===== config.mk =====
export PLATFORM = ihp-sg13g2
export DESIGN_NAME = loudness_meter_ph
export DESIGN_NICKNAME = d
export VERILOG_FILES = /design/src/rtl/loudness_meter_ph.sv
export SDC_FILE = /design/constraint.sdc
export NUM_CORES = 1
export LEC_CHECK = 0
export BUFFER_PORTS_ARGS = -buffer_cell sg13g2_buf_2
export CAP_MARGIN = 20
export CELL_PAD_IN_SITES_DETAIL_PLACEMENT = 0
export CELL_PAD_IN_SITES_GLOBAL_PLACEMENT = 2
export CORE_MARGIN = 30
export CORE_UTILIZATION = 40
export DETAILED_ROUTE_END_ITERATION = 7
export GPL_TIMING_DRIVEN = 0
export PLACE_DENSITY_LB_ADDON = 0.1
export SYNTH_ARGS = -nofsm -noshare
export SYNTH_HDL_FRONTEND = slang
export SYNTH_SLANG_ARGS = --single-unit

===== constraint.sdc =====
create_clock -name clk -period 2.7 [get_ports clk]
set_input_delay 0.81 -clock clk [delete_from_list [all_inputs] [get_ports clk]]
set_output_delay 0.81 -clock clk [all_outputs]
set_load 0.02 [all_outputs]

===== src/rtl/loudness_meter_ph.sv =====
// Audio loudness meter: |x| -> leaky-integrator envelope -> log2 level with
// peak-hold/decay, shown as a bar-graph LED word. 3-stage valid/ready pipeline.
module loudness_meter_ph #(
  parameter int unsigned DATA_W        = 16,
  parameter int unsigned NLEDS         = 16,
  parameter int unsigned ALPHA_SHIFT   = 4,
  parameter int unsigned HOLD_SAMPLES  = 4096,
  parameter int unsigned DECAY_SAMPLES = 512,
  localparam int unsigned LW           = $clog2(DATA_W + 1)
) (
  input  logic                     clk,
  input  logic                     arstn,
  input  logic                     clr,
  input  logic signed [DATA_W-1:0] data,
  input  logic                     data_valid,
  output logic                     data_ready,
  output logic [LW-1:0]            level,
  output logic [LW-1:0]            peak,
  output logic [NLEDS-1:0]         led,
  output logic                     out_valid,
  input  logic                     out_ready
);

  localparam int unsigned FW  = DATA_W - 1;
  localparam int unsigned AW  = DATA_W - 1 + ALPHA_SHIFT;
  localparam int unsigned HCW = (HOLD_SAMPLES > 1) ? $clog2(HOLD_SAMPLES) : 1;
  localparam int unsigned DCW = (DECAY_SAMPLES > 1) ? $clog2(DECAY_SAMPLES) : 1;

  typedef enum logic {ST_HOLD = 1'b0, ST_DECAY = 1'b1} pk_state_e;

  logic            s1_valid_q, s2_valid_q, out_valid_q;
  logic [FW-1:0]   s1_abs_q, s2_filt_q;
  logic [AW-1:0]   acc_q, acc_d;
  logic [LW-1:0]   level_q, peak_q;
  logic [NLEDS-1:0] led_q;
  pk_state_e       state_q;
  logic [HCW-1:0]  hold_q;
  logic [DCW-1:0]  decay_q;

  logic            s1_ready_c, s2_ready_c, s3_ready_c;
  logic [DATA_W-1:0] data_u_c;
  logic [FW-1:0]   neg_c, abs_c, filt_c;
  logic [AW-1:0]   acc_dec_c;
  logic [AW:0]     sum_c;
  logic [LW-1:0]   level_c, peak_upd_c;
  logic            load_c, dec_c;
  logic [NLEDS-1:0] led_c;

  // A stage accepts when it is empty or its content moves on this edge.
  assign s3_ready_c = out_ready | ~out_valid_q;
  assign s2_ready_c = s3_ready_c | ~s2_valid_q;
  assign s1_ready_c = s2_ready_c | ~s1_valid_q;
  assign data_ready = s1_ready_c & ~clr;

  assign out_valid = out_valid_q;
  assign level     = level_q;
  assign peak      = peak_q;
  assign led       = led_q;

  // Magnitude; the most negative code saturates to the largest positive one.
  always_comb begin
    data_u_c = data;
    neg_c    = ~data_u_c[FW-1:0] + FW'(1);
    abs_c    = data_u_c[FW-1:0];
    if (data_u_c[DATA_W-1]) begin
      abs_c = (data_u_c[FW-1:0] == '0) ? '1 : neg_c;
    end
  end

  always_ff @(posedge clk or negedge arstn) begin
    if (!arstn) begin
      s1_valid_q <= 1'b0;
      s1_abs_q   <= '0;
    end else if (clr) begin
      s1_valid_q <= 1'b0;
    end else if (s1_ready_c) begin
      s1_valid_q <= data_valid;
      if (data_valid) s1_abs_q <= abs_c;
    end
  end

  // Envelope: acc += abs - acc/2^ALPHA_SHIFT, clamped at all-ones.
  always_comb begin
    acc_dec_c = acc_q - (acc_q >> ALPHA_SHIFT);
    sum_c     = {1'b0, acc_dec_c} + {{(ALPHA_SHIFT + 1){1'b0}}, s1_abs_q};
    acc_d     = sum_c[AW] ? '1 : sum_c[AW-1:0];
    filt_c    = acc_d[AW-1:ALPHA_SHIFT];
  end

  always_ff @(posedge clk or negedge arstn) begin
    if (!arstn) begin
      s2_valid_q <= 1'b0;
      s2_filt_q  <= '0;
      acc_q      <= '0;
    end else if (clr) begin
      s2_valid_q <= 1'b0;
      acc_q      <= '0;
    end else if (s2_ready_c) begin
      s2_valid_q <= s1_valid_q;
      if (s1_valid_q) begin
        acc_q     <= acc_d;
        s2_filt_q <= filt_c;
      end
    end
  end

  // Level, updated peak and LED word for the sample entering stage 3.
  always_comb begin
    level_c = '0;
    for (int unsigned i = 0; i < FW; i++) begin
      if (s2_filt_q[i]) level_c = LW'(i + 1);
    end
    load_c = (level_c >= peak_q) && (level_c != '0);
    dec_c  = !load_c && (level_c < peak_q) && (state_q == ST_DECAY) &&
             (decay_q == DCW'(DECAY_SAMPLES - 1));
    peak_upd_c = peak_q;
    if (load_c)     peak_upd_c = level_c;
    else if (dec_c) peak_upd_c = peak_q - LW'(1);
    led_c = '0;
    for (int unsigned i = 0; i < NLEDS; i++) begin
      led_c[i] = (i < 32'(level_c)) || (32'(peak_upd_c) == i + 32'd1);
    end
  end

  always_ff @(posedge clk or negedge arstn) begin
    if (!arstn) begin
      out_valid_q <= 1'b0;
      level_q     <= '0;
      peak_q      <= '0;
      led_q       <= '0;
      state_q     <= ST_DECAY;
      hold_q      <= '0;
      decay_q     <= '0;
    end else if (clr) begin
      out_valid_q <= 1'b0;
      level_q     <= '0;
      peak_q      <= '0;
      led_q       <= '0;
      state_q     <= ST_DECAY;
      hold_q      <= '0;
      decay_q     <= '0;
    end else if (s3_ready_c) begin
      out_valid_q <= s2_valid_q;
      if (s2_valid_q) begin
        level_q <= level_c;
        peak_q  <= peak_upd_c;
        led_q   <= led_c;
        if (load_c) begin
          state_q <= ST_HOLD;
          hold_q  <= HCW'(HOLD_SAMPLES - 1);
          decay_q <= '0;
        end else if (level_c < peak_q) begin
          case (state_q)
            ST_HOLD: begin
              if (hold_q == '0) state_q <= ST_DECAY;
              else              hold_q  <= hold_q - HCW'(1);
            end
            ST_DECAY: begin
              if (decay_q == DCW'(DECAY_SAMPLES - 1)) decay_q <= '0;
              else                                    decay_q <= decay_q + DCW'(1);
            end
            default: state_q <= ST_DECAY;
          endcase
        end
      end
    end
  end

endmodule


==> results of run 1 <==
-- final timing paths --
path,startpoint,to,slack [ns],cells after the start
min,s2_filt_q[0]$_DFFE_PN0P_,s2_filt_q[0]$_DFFE_PN0P_,0.29,2
max,acc_q[5]$_DFFE_PN0P_,acc_q[17]$_DFFE_PN0P_,-0.08,22
max reg2reg,acc_q[5]$_DFFE_PN0P_,acc_q[17]$_DFFE_PN0P_,-0.08,22
max in group asynchronous,arstn,out_valid$_DFFE_PN0P_,0.94,5
min reg2reg,s2_filt_q[0]$_DFFE_PN0P_,s2_filt_q[0]$_DFFE_PN0P_,0.29,2
min in group asynchronous,arstn,s2_filt_q[4]$_DFFE_PN0P_,1.10,3
-- state kept, by name, indices dropped and copies added (netlist names), 4 cells and up --
| register | cells |
|---|---|
| s1_abs_q | 15 |
| decay_q | 9 |
| led | 16 |
| acc_q | 19 |
| hold_q | 12 |
| s2_filt_q | 15 |
| peak | 5 |
| level | 4 |
-- worst max-delay path, cell delays in order, from the launching register on --
cell and delay (ns):
dfrbpq_2 0.19, buf_8 0.08, buf_16 0.06, nor2b_2 0.13, a221oi_1 0.07, o21ai_1 0.13
buf_4 0.14, a21oi_2 0.10, or4_1 0.26, nand2_2 0.05, xnor2_1 0.13, xnor2_1 0.14
nand4_1 0.14, buf_4 0.13, a221oi_1 0.13, a22oi_1 0.08, buf_4 0.11, and3_1 0.09
nor4_2 0.13, buf_2 0.13, buf_1 0.08, o21ai_1 0.06, a21oi_1 0.07
-- power groups by stage --
stage	Sequential [mW]	Clock, mW	Combinational [mW]
after floorplan	2.41	0	3.20
after detailed placement	2.43	0	4.17
after global placement	2.43	0	4.14
final	2.41	1.39	4.72
after global routing	2.43	1.47	5.24
after CTS	2.41	1.42	4.49
-- through the flow --
step                      power [mW]  TNS [ns]  instances
final                           8.52    -0.225       1166
after floorplan                 5.61         0        976
after detailed placement        6.60     -8.11       1074
after global placement          6.57     -3.97       1021
after global routing            9.13     -2.31       1166
after CTS                       8.32   -0.0551       1139
-- synthesized netlist by cell type (2+ instances only) --
library cell	count	area share
nand4_1	11	0.0090
mux2_1	9	0.012
or4_1	4	0.0044
xor2_1	17	0.019
dfrbpq_1	99	0.36
buf_16	2	0.0068
a21o_1	14	0.013
inv_1	48	0.020
a21o_2	2	0.0022
or3_1	4	0.0038
nor4_1	8	0.0065
nand3_1	23	0.016
inv_2	3	0.0016
o21ai_1	111	0.076
buf_4	11	0.012
a21oi_1	87	0.059
a221oi_1	23	0.025
buf_8	6	0.011
nor2b_1	21	0.014
nand2b_1	24	0.016
buf_2	10	0.0068
nor2_1	102	0.056
or2_1	11	0.0075
nor3_1	27	0.018
nand2_1	90	0.049
nor2b_2	4	0.0038
nand2_2	5	0.0041
and2_1	29	0.020
and3_1	10	0.0095
buf_1	54	0.029
xnor2_1	49	0.053
nand3b_1	7	0.0067
a21oi_2	2	0.0022
a22oi_1	35	0.028
and4_1	6	0.0065
-- cell type report --
class | count | area [um2] | share of cell area
sequential | 99 | 4850 | 0.312
multi-input combinational | 741 | 7420 | 0.477
tie | 1 | 7.26 | 0.000466
inverter | 51 | 283 | 0.0182
timing repair buffer | 162 | 1340 | 0.0862
clock inverter | 13 | 70.8 | 0.00454
clock buffer | 17 | 749 | 0.0481
buffer | 82 | 840 | 0.0540
-- routing by layer --
metal	part of all wire	global-route usage
Metal5	0.00035	0
Metal4	0.022	0.00244
Metal3	0.42	0.109
Metal2	0.56	0.181
-- what timing repair did --
item,in CTS,in global routing
setup endpoints to repair,35,54
setup buffers,36,31
pin swaps,20,34
cloned,0,0
gates resized for setup,20,27
hold endpoints to repair,0,0
-- cells by family after synthesis --
kind of cell / after synthesis / share of synthesized area
xor gates and xnor gates: 66 / 0.0719
DFF: 99 / 0.364
buffers and inverters: 135 / 0.0879
other: 1 / 0.000544
and+or+nand+nor: 392 / 0.258
muxes: 9 / 0.0122
AOI/OAI and AO/OA: 274 / 0.206
==> results.md, run 1 <==
- Clock skew: between 0.01 and 0.015 ns
- DR vias/cell: 6.18
- DR DRC count: 0
- CP Launch Type: register
- Mapped cell area: 13300 um2
- Cells after Synth: a little under 1000
- Crit path max fanout: 6
- Netlist cell types: 43
- Clock Tree Root: buf_8
- First-pass GRT wire length: roughly 48000 um
- Status: finished, violations left
- Starting Density: 0.404
- Detailed Route WL: 31400 um
- Vias in the first global route: 7170
- Setup WS post-layout: -0.0839 ns
- Synth Area per Inst: 13.7 um2
- Clk buf depth: 2
- Seq cells post-synth: between 90 and 100
- Failing checks: fanout limit, setup timing
- Die Span Y: 243 um
- Internal power: around 5.3 mW
- GRT Total Usage: 0.0711
- Ys flop type: dfrbpq_1
- Antenna diode count: 0
- Max_cap viols: 0
- Max-fanout violation count: 1
- WL Metal4: 685 um
- Area after DPL: 14100 um2
- Fin crit period: 2.78 ns
- I/O pins: 49
- Total congestion overflow: 0
- Hold Slack: 0.285 ns
- Commonest non-fill, non-tap cells in the layout: 149 x buf_1, 111 x o21ai_1, 98 x nor2_1
- Clk slew on worst S/H paths: 0.03 ns
- Metal3 routed wirelength: 13100 um
- Commonest non-fill, non-tap cell in the layout: buf_1
- Post-synthesis sequential area ratio: 0.364
- Die ar.: 58800 um2
- FP Rows: 48
- Final Cell Area: 15600 um2
- RD Place Congestion: 0.478
- Clock insertion delay at the later pin of the skew report: between 0.3 and 0.4 ns
- Clock Power Share: 0.163
- Slew headroom: 0.846
- Synth Net Count: about 1000
- CTS tree: done
- Crit. End Element: register
- Fraction of layout instances using a drive strength above 1: 0.136
- Die Wd: ~240 um
- H-tree levels: 4
- Sequential share of power: 0.283
- Dpl ws: -0.413 ns
- Area growth syn-to-layout: 16.8%
- Nets@finish: roughly 1200
- Logic pwr share: 0.554
- RSZ-0062 raised after global routing: true
- Port-buffer cells: 45
- Num tapcells: 0
- Largest net degree at the start of global routing: 17
- Sw Pwr: 3.25 mW
- P_leak: 1160 nW
- Worst path required time: 2.87 ns
- Metal2 wire length: 17600 um
- YS warnings: 1
- Hold-fix buffers, CTS: 0
- ANT nets after route: 0
- Core area: 33000 um2
- Crit Path Category: reg2reg
- Hold crit path type: reg2reg
- Starting DRT DRC Count: 326
- Drt wl/cell: 26.9 um
- Final Setup Violations: 5
- Power per cell area: between 500 and 600 nW/um2
- Drt first pass iters: 4
- Initial antenna violation count: 0
- WP data arrival: around 3 ns
- Total number of vias: 7204
- Peak supply drop: 7210 uV
- Fillers: 2082
- CTS sink count: a little under 100
- CTS buffer count: 17
- Worst Tran Pin Value: 0.385 ns
- Final Hold Fails: 0
- Hpwl dp: 24100 um
- Max Slew Vio Count: 0
- Max Freq: 359 MHz
- Finished Core Util: 0.472
- Net Sw Frac: 0.381
- Final period util: 1.03
Power figures use the tool's default switching activity.
==> run 2, diff against run 1 <==
Settings changed: CORE_ASPECT_RATIO from default to 2, CTS_CLUSTER_SIZE from default to 8.
==> run 2 against run 1 <==
The flow still finishes with violations (fanout limit, setup timing); via count up 5.1%; global-route usage up 0.81 points; worst setup slack worse by 0.082 ns; maximum frequency down 2.9%; largest power group unchanged; highest routed layer unchanged.
==> results.md, run 2 (synthesis results as in run 1) <==
- CTS buffer count: 17 (unchanged)
- Fraction of layout instances using a drive strength above 1: 0.154 (+0.0187)
- Core area: 33100 um2 (+0.18%)
- Largest net degree at the start of global routing: 17 (unchanged)
- Final Cell Area: 15600 um2 (+0.36%)
- Detailed Route WL: 36000 um (+15%)
- I/O pins: 49 (unchanged)
- Max-fanout violation count: 1 (unchanged)
- Max Freq: 349 MHz (-2.9%)
- Num tapcells: 0 (unchanged)
- Crit path max fanout: 6 (unchanged)
- Clock Power Share: 0.158 (-0.005)
- Status: finished, violations left
- Dpl ws: -0.822 ns (-0.409 ns)
- Worst Tran Pin Value: 0.441 ns (+0.0560 ns)
- Sw Pwr: 3.45 mW (+6.2%)
- Initial antenna violation count: 0 (unchanged)
- Commonest non-fill, non-tap cells in the layout: 125 x buf_1, 111 x o21ai_1, 97 x nor2_1
- Max FFs per register: 19 (unchanged)
- Clock Tree Root: buf_8
- Max_cap viols: 0 (unchanged)
- Starting DRT DRC Count: 537 (+65%)
- H-tree levels: 4 (unchanged)
- RD Place Congestion: 0.497 (+4.0%)
- Failing checks: fanout limit, setup timing
- Clock skew: 0.00786 ns (-0.00303 ns)
- Die Wd: 189 um (-22%)
- CTS sink count: 99 (unchanged)
- CP Launch Type: register
- CTS tree: done
- Clk slew on worst S/H paths: 0.03 ns (about the same)
- Antenna diode count: 0 (unchanged)
- RSZ-0062 raised after global routing: true
- Hold crit path type: reg2reg
- Drt first pass iters: 7 (+3)
- Setup WS post-layout: -0.166 ns (-0.0824 ns)
- Die Span Y: 318 um (+31%)
- Port-buffer cells: 45 (unchanged)
- Logic pwr share: 0.570 (+0.016)
- Slew headroom: 0.824 (-0.0223)
- FP Rows: 68 (+42%)
- Clock insertion delay at the later pin of the skew report: 0.31 ns (about the same)
- Area after DPL: 14100 um2 (-0.10%)
- GRT Total Usage: 0.0792 (+0.00813)
- Final Setup Violations: 10 (+5)
- Vias in the first global route: 6931 (-3.3%)
- Total number of vias: 7568 (+5.1%)
- First-pass GRT wire length: 52700 um (+9.1%)
- ANT nets after route: 0 (unchanged)
- Crit Path Category: reg2reg
- Register area: 4860 um2 (about the same)
- Total congestion overflow: 0 (unchanged)
- Final period util: 1.06 (+0.0305)
- Peak supply drop: 16800 uV (+130%)
- Net Sw Frac: 0.390 (+0.00904)
- WP data arrival: 3.05 ns (+0.09 ns)
- Drt wl/cell: 31.2 um (+16%)
- Largest Register: acc_q
- Worst path required time: 2.88 ns (about the same)
- Internal power: 5.39 mW (+2.3%)
- P_leak: 1150 nW (-0.31%)
- Die ar.: 60200 um2 (+2.3%)
- Starting Density: 0.403 (-0.000709)
- Nets@finish: 1164 (-1.0%)
- DR vias/cell: 6.56 (+6.1%)
- Hpwl dp: 28500 um (+18%)
- Sequential share of power: 0.272 (-0.011)
- Final Hold Fails: 0 (unchanged)
- Area growth syn-to-layout: 17.2%
- Fin crit period: 2.87 ns (+0.0824 ns)
- DR DRC count: 0 (unchanged)
- Fillers: 2129 (+2.3%)
- Commonest non-fill, non-tap cell in the layout: buf_1
- Hold Slack: 0.282 ns (-0.00324 ns)
- Max Slew Vio Count: 0 (unchanged)
- Crit. End Element: register
- Clk buf depth: 2 (unchanged)
- Multi-input gate area: 7450 um2 (+0.34%)
- Power per cell area: 566 nW/um2 (+3.4%)
- Hold-fix buffers, CTS: 0 (unchanged)
[run 2: cell count changes in the layout (fill, tap and decap cells not counted), sizes merged]
cell and delta:
buf -12
[run 2: critical path, stage by stage (launching register included)]
cell	delay (ns)
dfrbpq_2	0.20
buf_8	0.08
buf_16	0.07
nor2b_2	0.10
a221oi_1	0.06
o21ai_1	0.12
buf_4	0.14
a21oi_2	0.11
or4_1	0.26
nand2_2	0.06
xnor2_1	0.11
xnor2_1	0.18
nand4_1	0.24
buf_4	0.15
a221oi_1	0.14
a22oi_1	0.09
buf_4	0.11
a21o_2	0.16
buf_1	0.08
a21oi_1	0.07
o21ai_1	0.08
mux2_1	0.16
[run 2: what timing repair did]
item / 4_1_cts / 5_1_grt
pin swaps: 29 / 35
endpoints found under the setup margin: 65 / 59
setup buffers: 36 / 23
gates resized for setup: 38 / 34
hold endpoints to repair: 0 / 0
[run 2: path summary, 6_finish.rpt]
check | start | end | slack (ns) | cells past startpoint
hold reg to reg | s2_filt_q[0]$_DFFE_PN0P_ | s2_filt_q[0]$_DFFE_PN0P_ | 0.28 | 2
setup / recovery | acc_q[5]$_DFFE_PN0P_ | acc_q[15]$_DFFE_PN0P_ | -0.17 | 21
max in group asynchronous | arstn | acc_q[16]$_DFFE_PN0P_ | 1.14 | 4
hold / removal | s2_filt_q[0]$_DFFE_PN0P_ | s2_filt_q[0]$_DFFE_PN0P_ | 0.28 | 2
setup reg to reg | acc_q[5]$_DFFE_PN0P_ | acc_q[15]$_DFFE_PN0P_ | -0.17 | 21
min in group asynchronous | arstn | s1_abs_q[1]$_DFFE_PN0P_ | 0.94 | 2
[run 2: per-stage QoR]
step	utilization	setup TNS, ns	power, mW	std cells
after floorplan	-	0	5.61	976
after global placement	0.416	-12.83	6.75	1021
after detailed placement	0.427	-19.97	6.78	1072
after CTS	0.464	-1.14	8.56	1137
after global routing	0.473	-3.68	9.44	1154
final	0.473	-1.39	8.84	1154
[run 2: layout make-up]
type | count | area share
Clock buffer | 17 | 0.0480
Sequential cell | 99 | 0.311
Tie cell | 1 | 0.000464
Inverter | 51 | 0.0182
Buffer | 78 | 0.0532
Timing Repair Buffer | 154 | 0.0882
Clock inverter | 13 | 0.00453
Multi-Input combinational cell | 741 | 0.477
[run 2: power by group through the flow]
stage          sequential (mW)  clock [mW]  combinational, mW
2_1_floorplan             2.41           0               3.20
3_3_place_gp              2.43           0               4.32
3_5_place_dp              2.42           0               4.36
4_1_cts                   2.40        1.43               4.73
5_1_grt                   2.42        1.48               5.54
6_report                  2.40        1.39               5.04
[run 2: per-layer routing]
metal   track usage  up-vias  wire (um)
Metal1            -     3767          -
Metal2        0.242     3519      21600
Metal3       0.0899      278      11700
Metal4      0.00292        4       2620
Metal5            0        -         16
==> run 3, diff against run 2 <==
Settings changed: RECOVER_POWER from default to 25.
Clock period 2.7 ns to 2.68 ns, I/O delays scaled along.
==> run 3 against run 2 <==
The flow still finishes with violations (fanout limit, setup timing); non-clock buffer count increased by 2; hold slack about the same; core utilization rose by 0.082 points; flip-flop and latch count stayed put; cell area grew 0.17%; sequential power barely moved; worst setup slack worse by 0.033 ns.
==> results.md, run 3 (synthesis results as in run 1) <==
- Status: finished, violations left
- Failing checks: fanout limit, setup timing
- Net Sw Frac: 0.392 (+0.00183)
- Max Freq: 347 MHz (-0.46%)
- Max Slew Vio Count: 0 (unchanged)
- CTS buffer count: 17 (unchanged)
- RSZ-0062 raised after global routing: true
- Hpwl dp: 28500 um (unchanged)
- GRT Total Usage: 0.0792 (unchanged)
- Antenna diode count: 0 (unchanged)
- WL Metal4: 2190 um (-17%)
- Nets@finish: 1166 (+0.17%)
- Max-fanout violation count: 1 (unchanged)
- WP data arrival: 3.06 ns (about the same)
- Fraction of layout instances using a drive strength above 1: 0.155 (+0.000598)
- Metal3 routed wirelength: 11800 um (+0.55%)
- Worst Tran Pin Value: 0.465 ns (+0.0239 ns)
- Die ar.: 60200 um2 (unchanged)
- Max_cap viols: 0 (unchanged)
- Detailed Route WL: 36100 um (+0.19%)
- Clk buf depth: 2 (unchanged)
- Clock insertion delay at the later pin of the skew report: 0.31 ns (about the same)
- P_leak: 1150 nW (about the same)
- RD Place Congestion: 0.497 (unchanged)
- I/O pins: 49 (unchanged)
- H-tree levels: 4 (unchanged)
- Vias in the first global route: 6931 (unchanged)
- Port-buffer cells: 45 (unchanged)
- Total number of vias: 7578 (+0.13%)
- Final Hold Fails: 0 (unchanged)
- Crit Path Category: reg2reg
- Design Power: 8.96 mW (+1.4%)
- ANT nets after route: 0 (unchanged)
- Crit path max fanout: 6 (unchanged)
- Clock skew: 0.00776 ns (-0.0000958 ns)
- Peak supply drop: 16800 uV (+0.13%)
- Largest net degree at the start of global routing: 17 (unchanged)
- Num tapcells: 0 (unchanged)
- Hold crit path type: reg2reg
- Fin crit period: 2.88 ns (+0.0134 ns)
- Metal2 wire length: 22100 um (+2.1%)
- Logic pwr share: 0.572 (+0.002)
- CTS sink count: 99 (unchanged)
- Sequential share of power: 0.270 (-0.002)
- Final period util: 1.07 (+0.0129)
- Slew headroom: 0.815 (-0.00951)
- CTS tree: done
- Internal power: 5.45 mW (+1.1%)
- Die Wd: 189 um (unchanged)
- Starting DRT DRC Count: 557 (+3.7%)
- Core area: 33100 um2 (unchanged)
- Commonest non-fill, non-tap cell in the layout: buf_1
- Largest Register: acc_q
- Max FFs per register: 19 (unchanged)
- Sw Pwr: 3.51 mW (+1.9%)
- DR top layer: Metal5
- Clock Power Share: 0.157 (about the same)
- Final Cell Area: 15700 um2 (+0.17%)
- Initial antenna violation count: 0 (unchanged)
- DR DRC count: 0 (unchanged)
- Crit. End Element: register
- Commonest non-fill, non-tap cells in the layout: 127 x buf_1, 111 x o21ai_1, 97 x nor2_1
- CP Launch Type: register
- Area growth syn-to-layout: 17.4%
- FP Rows: 68 (unchanged)
- Power per cell area: 572 nW/um2 (+1.2%)
- Worst path required time: 2.86 ns (-0.02 ns)
- DR vias/cell: 6.56 (about the same)
- Final Setup Violations: 10 (unchanged)
- Setup WS post-layout: -0.200 ns (-0.0334 ns)
- First-pass GRT wire length: 52700 um (unchanged)
- Drt wl/cell: 31.2 um (about the same)
- Clock Tree Root: buf_8
- Total congestion overflow: 0 (unchanged)
- Drt first pass iters: 5 (-2)
- Area after DPL: 14100 um2 (unchanged)
- Clk slew on worst S/H paths: 0.03 ns (about the same)
- Die Span Y: 318 um (unchanged)
- Starting Density: 0.403 (unchanged)
- Fillers: 2126 (-0.14%)
- Hold-fix buffers, CTS: 0 (unchanged)
-- run 3: metal layers --
| metal | up-vias | global-route usage |
|---|---|---|
| Metal1 | 3772 | - |
| Metal2 | 3558 | 0.242 |
| Metal3 | 244 | 0.0899 |
| Metal4 | 4 | 0.00292 |
| Metal5 | - | 0 |
-- run 3: area by class of cell --
| cell class | count | area (um2) | area share |
|---|---|---|---|
| buffer | 76 | 826 | 0.0527 |
| timing repair buffer | 158 | 1410 | 0.0900 |
| tie | 1 | 7.26 | 0.000464 |
| multi-input combinational | 741 | 7450 | 0.476 |
| inverter | 51 | 285 | 0.0182 |
| clock inverter | 13 | 70.8 | 0.00452 |
| clock buffer | 17 | 749 | 0.0479 |
| sequential | 99 | 4860 | 0.310 |
-- run 3: path summary, 6_finish.rpt --
path	start	end	slack (ns)	cells past startpoint
setup / recovery	acc_q[5]$_DFFE_PN0P_	acc_q[15]$_DFFE_PN0P_	-0.20	21
hold / removal	s2_filt_q[0]$_DFFE_PN0P_	s2_filt_q[0]$_DFFE_PN0P_	0.28	2
setup reg to reg	acc_q[5]$_DFFE_PN0P_	acc_q[15]$_DFFE_PN0P_	-0.20	21
hold reg to reg	s2_filt_q[0]$_DFFE_PN0P_	s2_filt_q[0]$_DFFE_PN0P_	0.28	2
max in group asynchronous	arstn	s2_filt_q[12]$_DFFE_PN0P_	1.08	4
min in group asynchronous	arstn	s1_abs_q[1]$_DFFE_PN0P_	0.97	2
-- run 3: repair_timing --
item                       in CTS  in global routing
setup endpoints to repair      68                 62
gates resized for setup        39                 36
pin swaps                      30                 40
setup buffers                  36                 27
hold endpoints to repair        0                  0
-- run 3: power groups by stage --
stage                     combinational, mW  clock (mW)  sequential (mW)
after floorplan                        3.23           0             2.43
after global placement                 4.35           0             2.44
after detailed placement               4.39           0             2.44
after CTS                              4.76        1.44             2.42
after global routing                   5.60        1.49             2.44
final                                  5.13        1.41             2.42
-- run 3: critical path: stages (launching register included) --
cell      delay [ns]
dfrbpq_2        0.20
buf_8           0.08
buf_16          0.07
nor2b_2         0.10
a221oi_1        0.06
o21ai_1         0.12
buf_4           0.14
a21oi_2         0.11
or4_1           0.25
nand2_2         0.06
xnor2_1         0.11
xnor2_1         0.19
nand4_1         0.25
buf_4           0.15
a221oi_1        0.14
a22oi_1         0.09
buf_4           0.11
a21o_2          0.16
buf_1           0.08
a21oi_1         0.07
o21ai_1         0.08
mux2_1          0.16
-- run 3: stage by stage --
step	utilization	TNS (ns)	setup WS [ns]	std cells	hold slack, ns
CTS	0.464	-1.34	-0.172	1137	0.287
finish	0.473	-1.74	-0.200	1156	0.282
floorplan	-	0	0.200	976	0.260
global placement	0.416	-13.91	-0.706	1021	0.277
detailed placement	0.427	-21.17	-0.836	1072	0.278
global route	0.473	-3.96	-0.402	1156	0.309
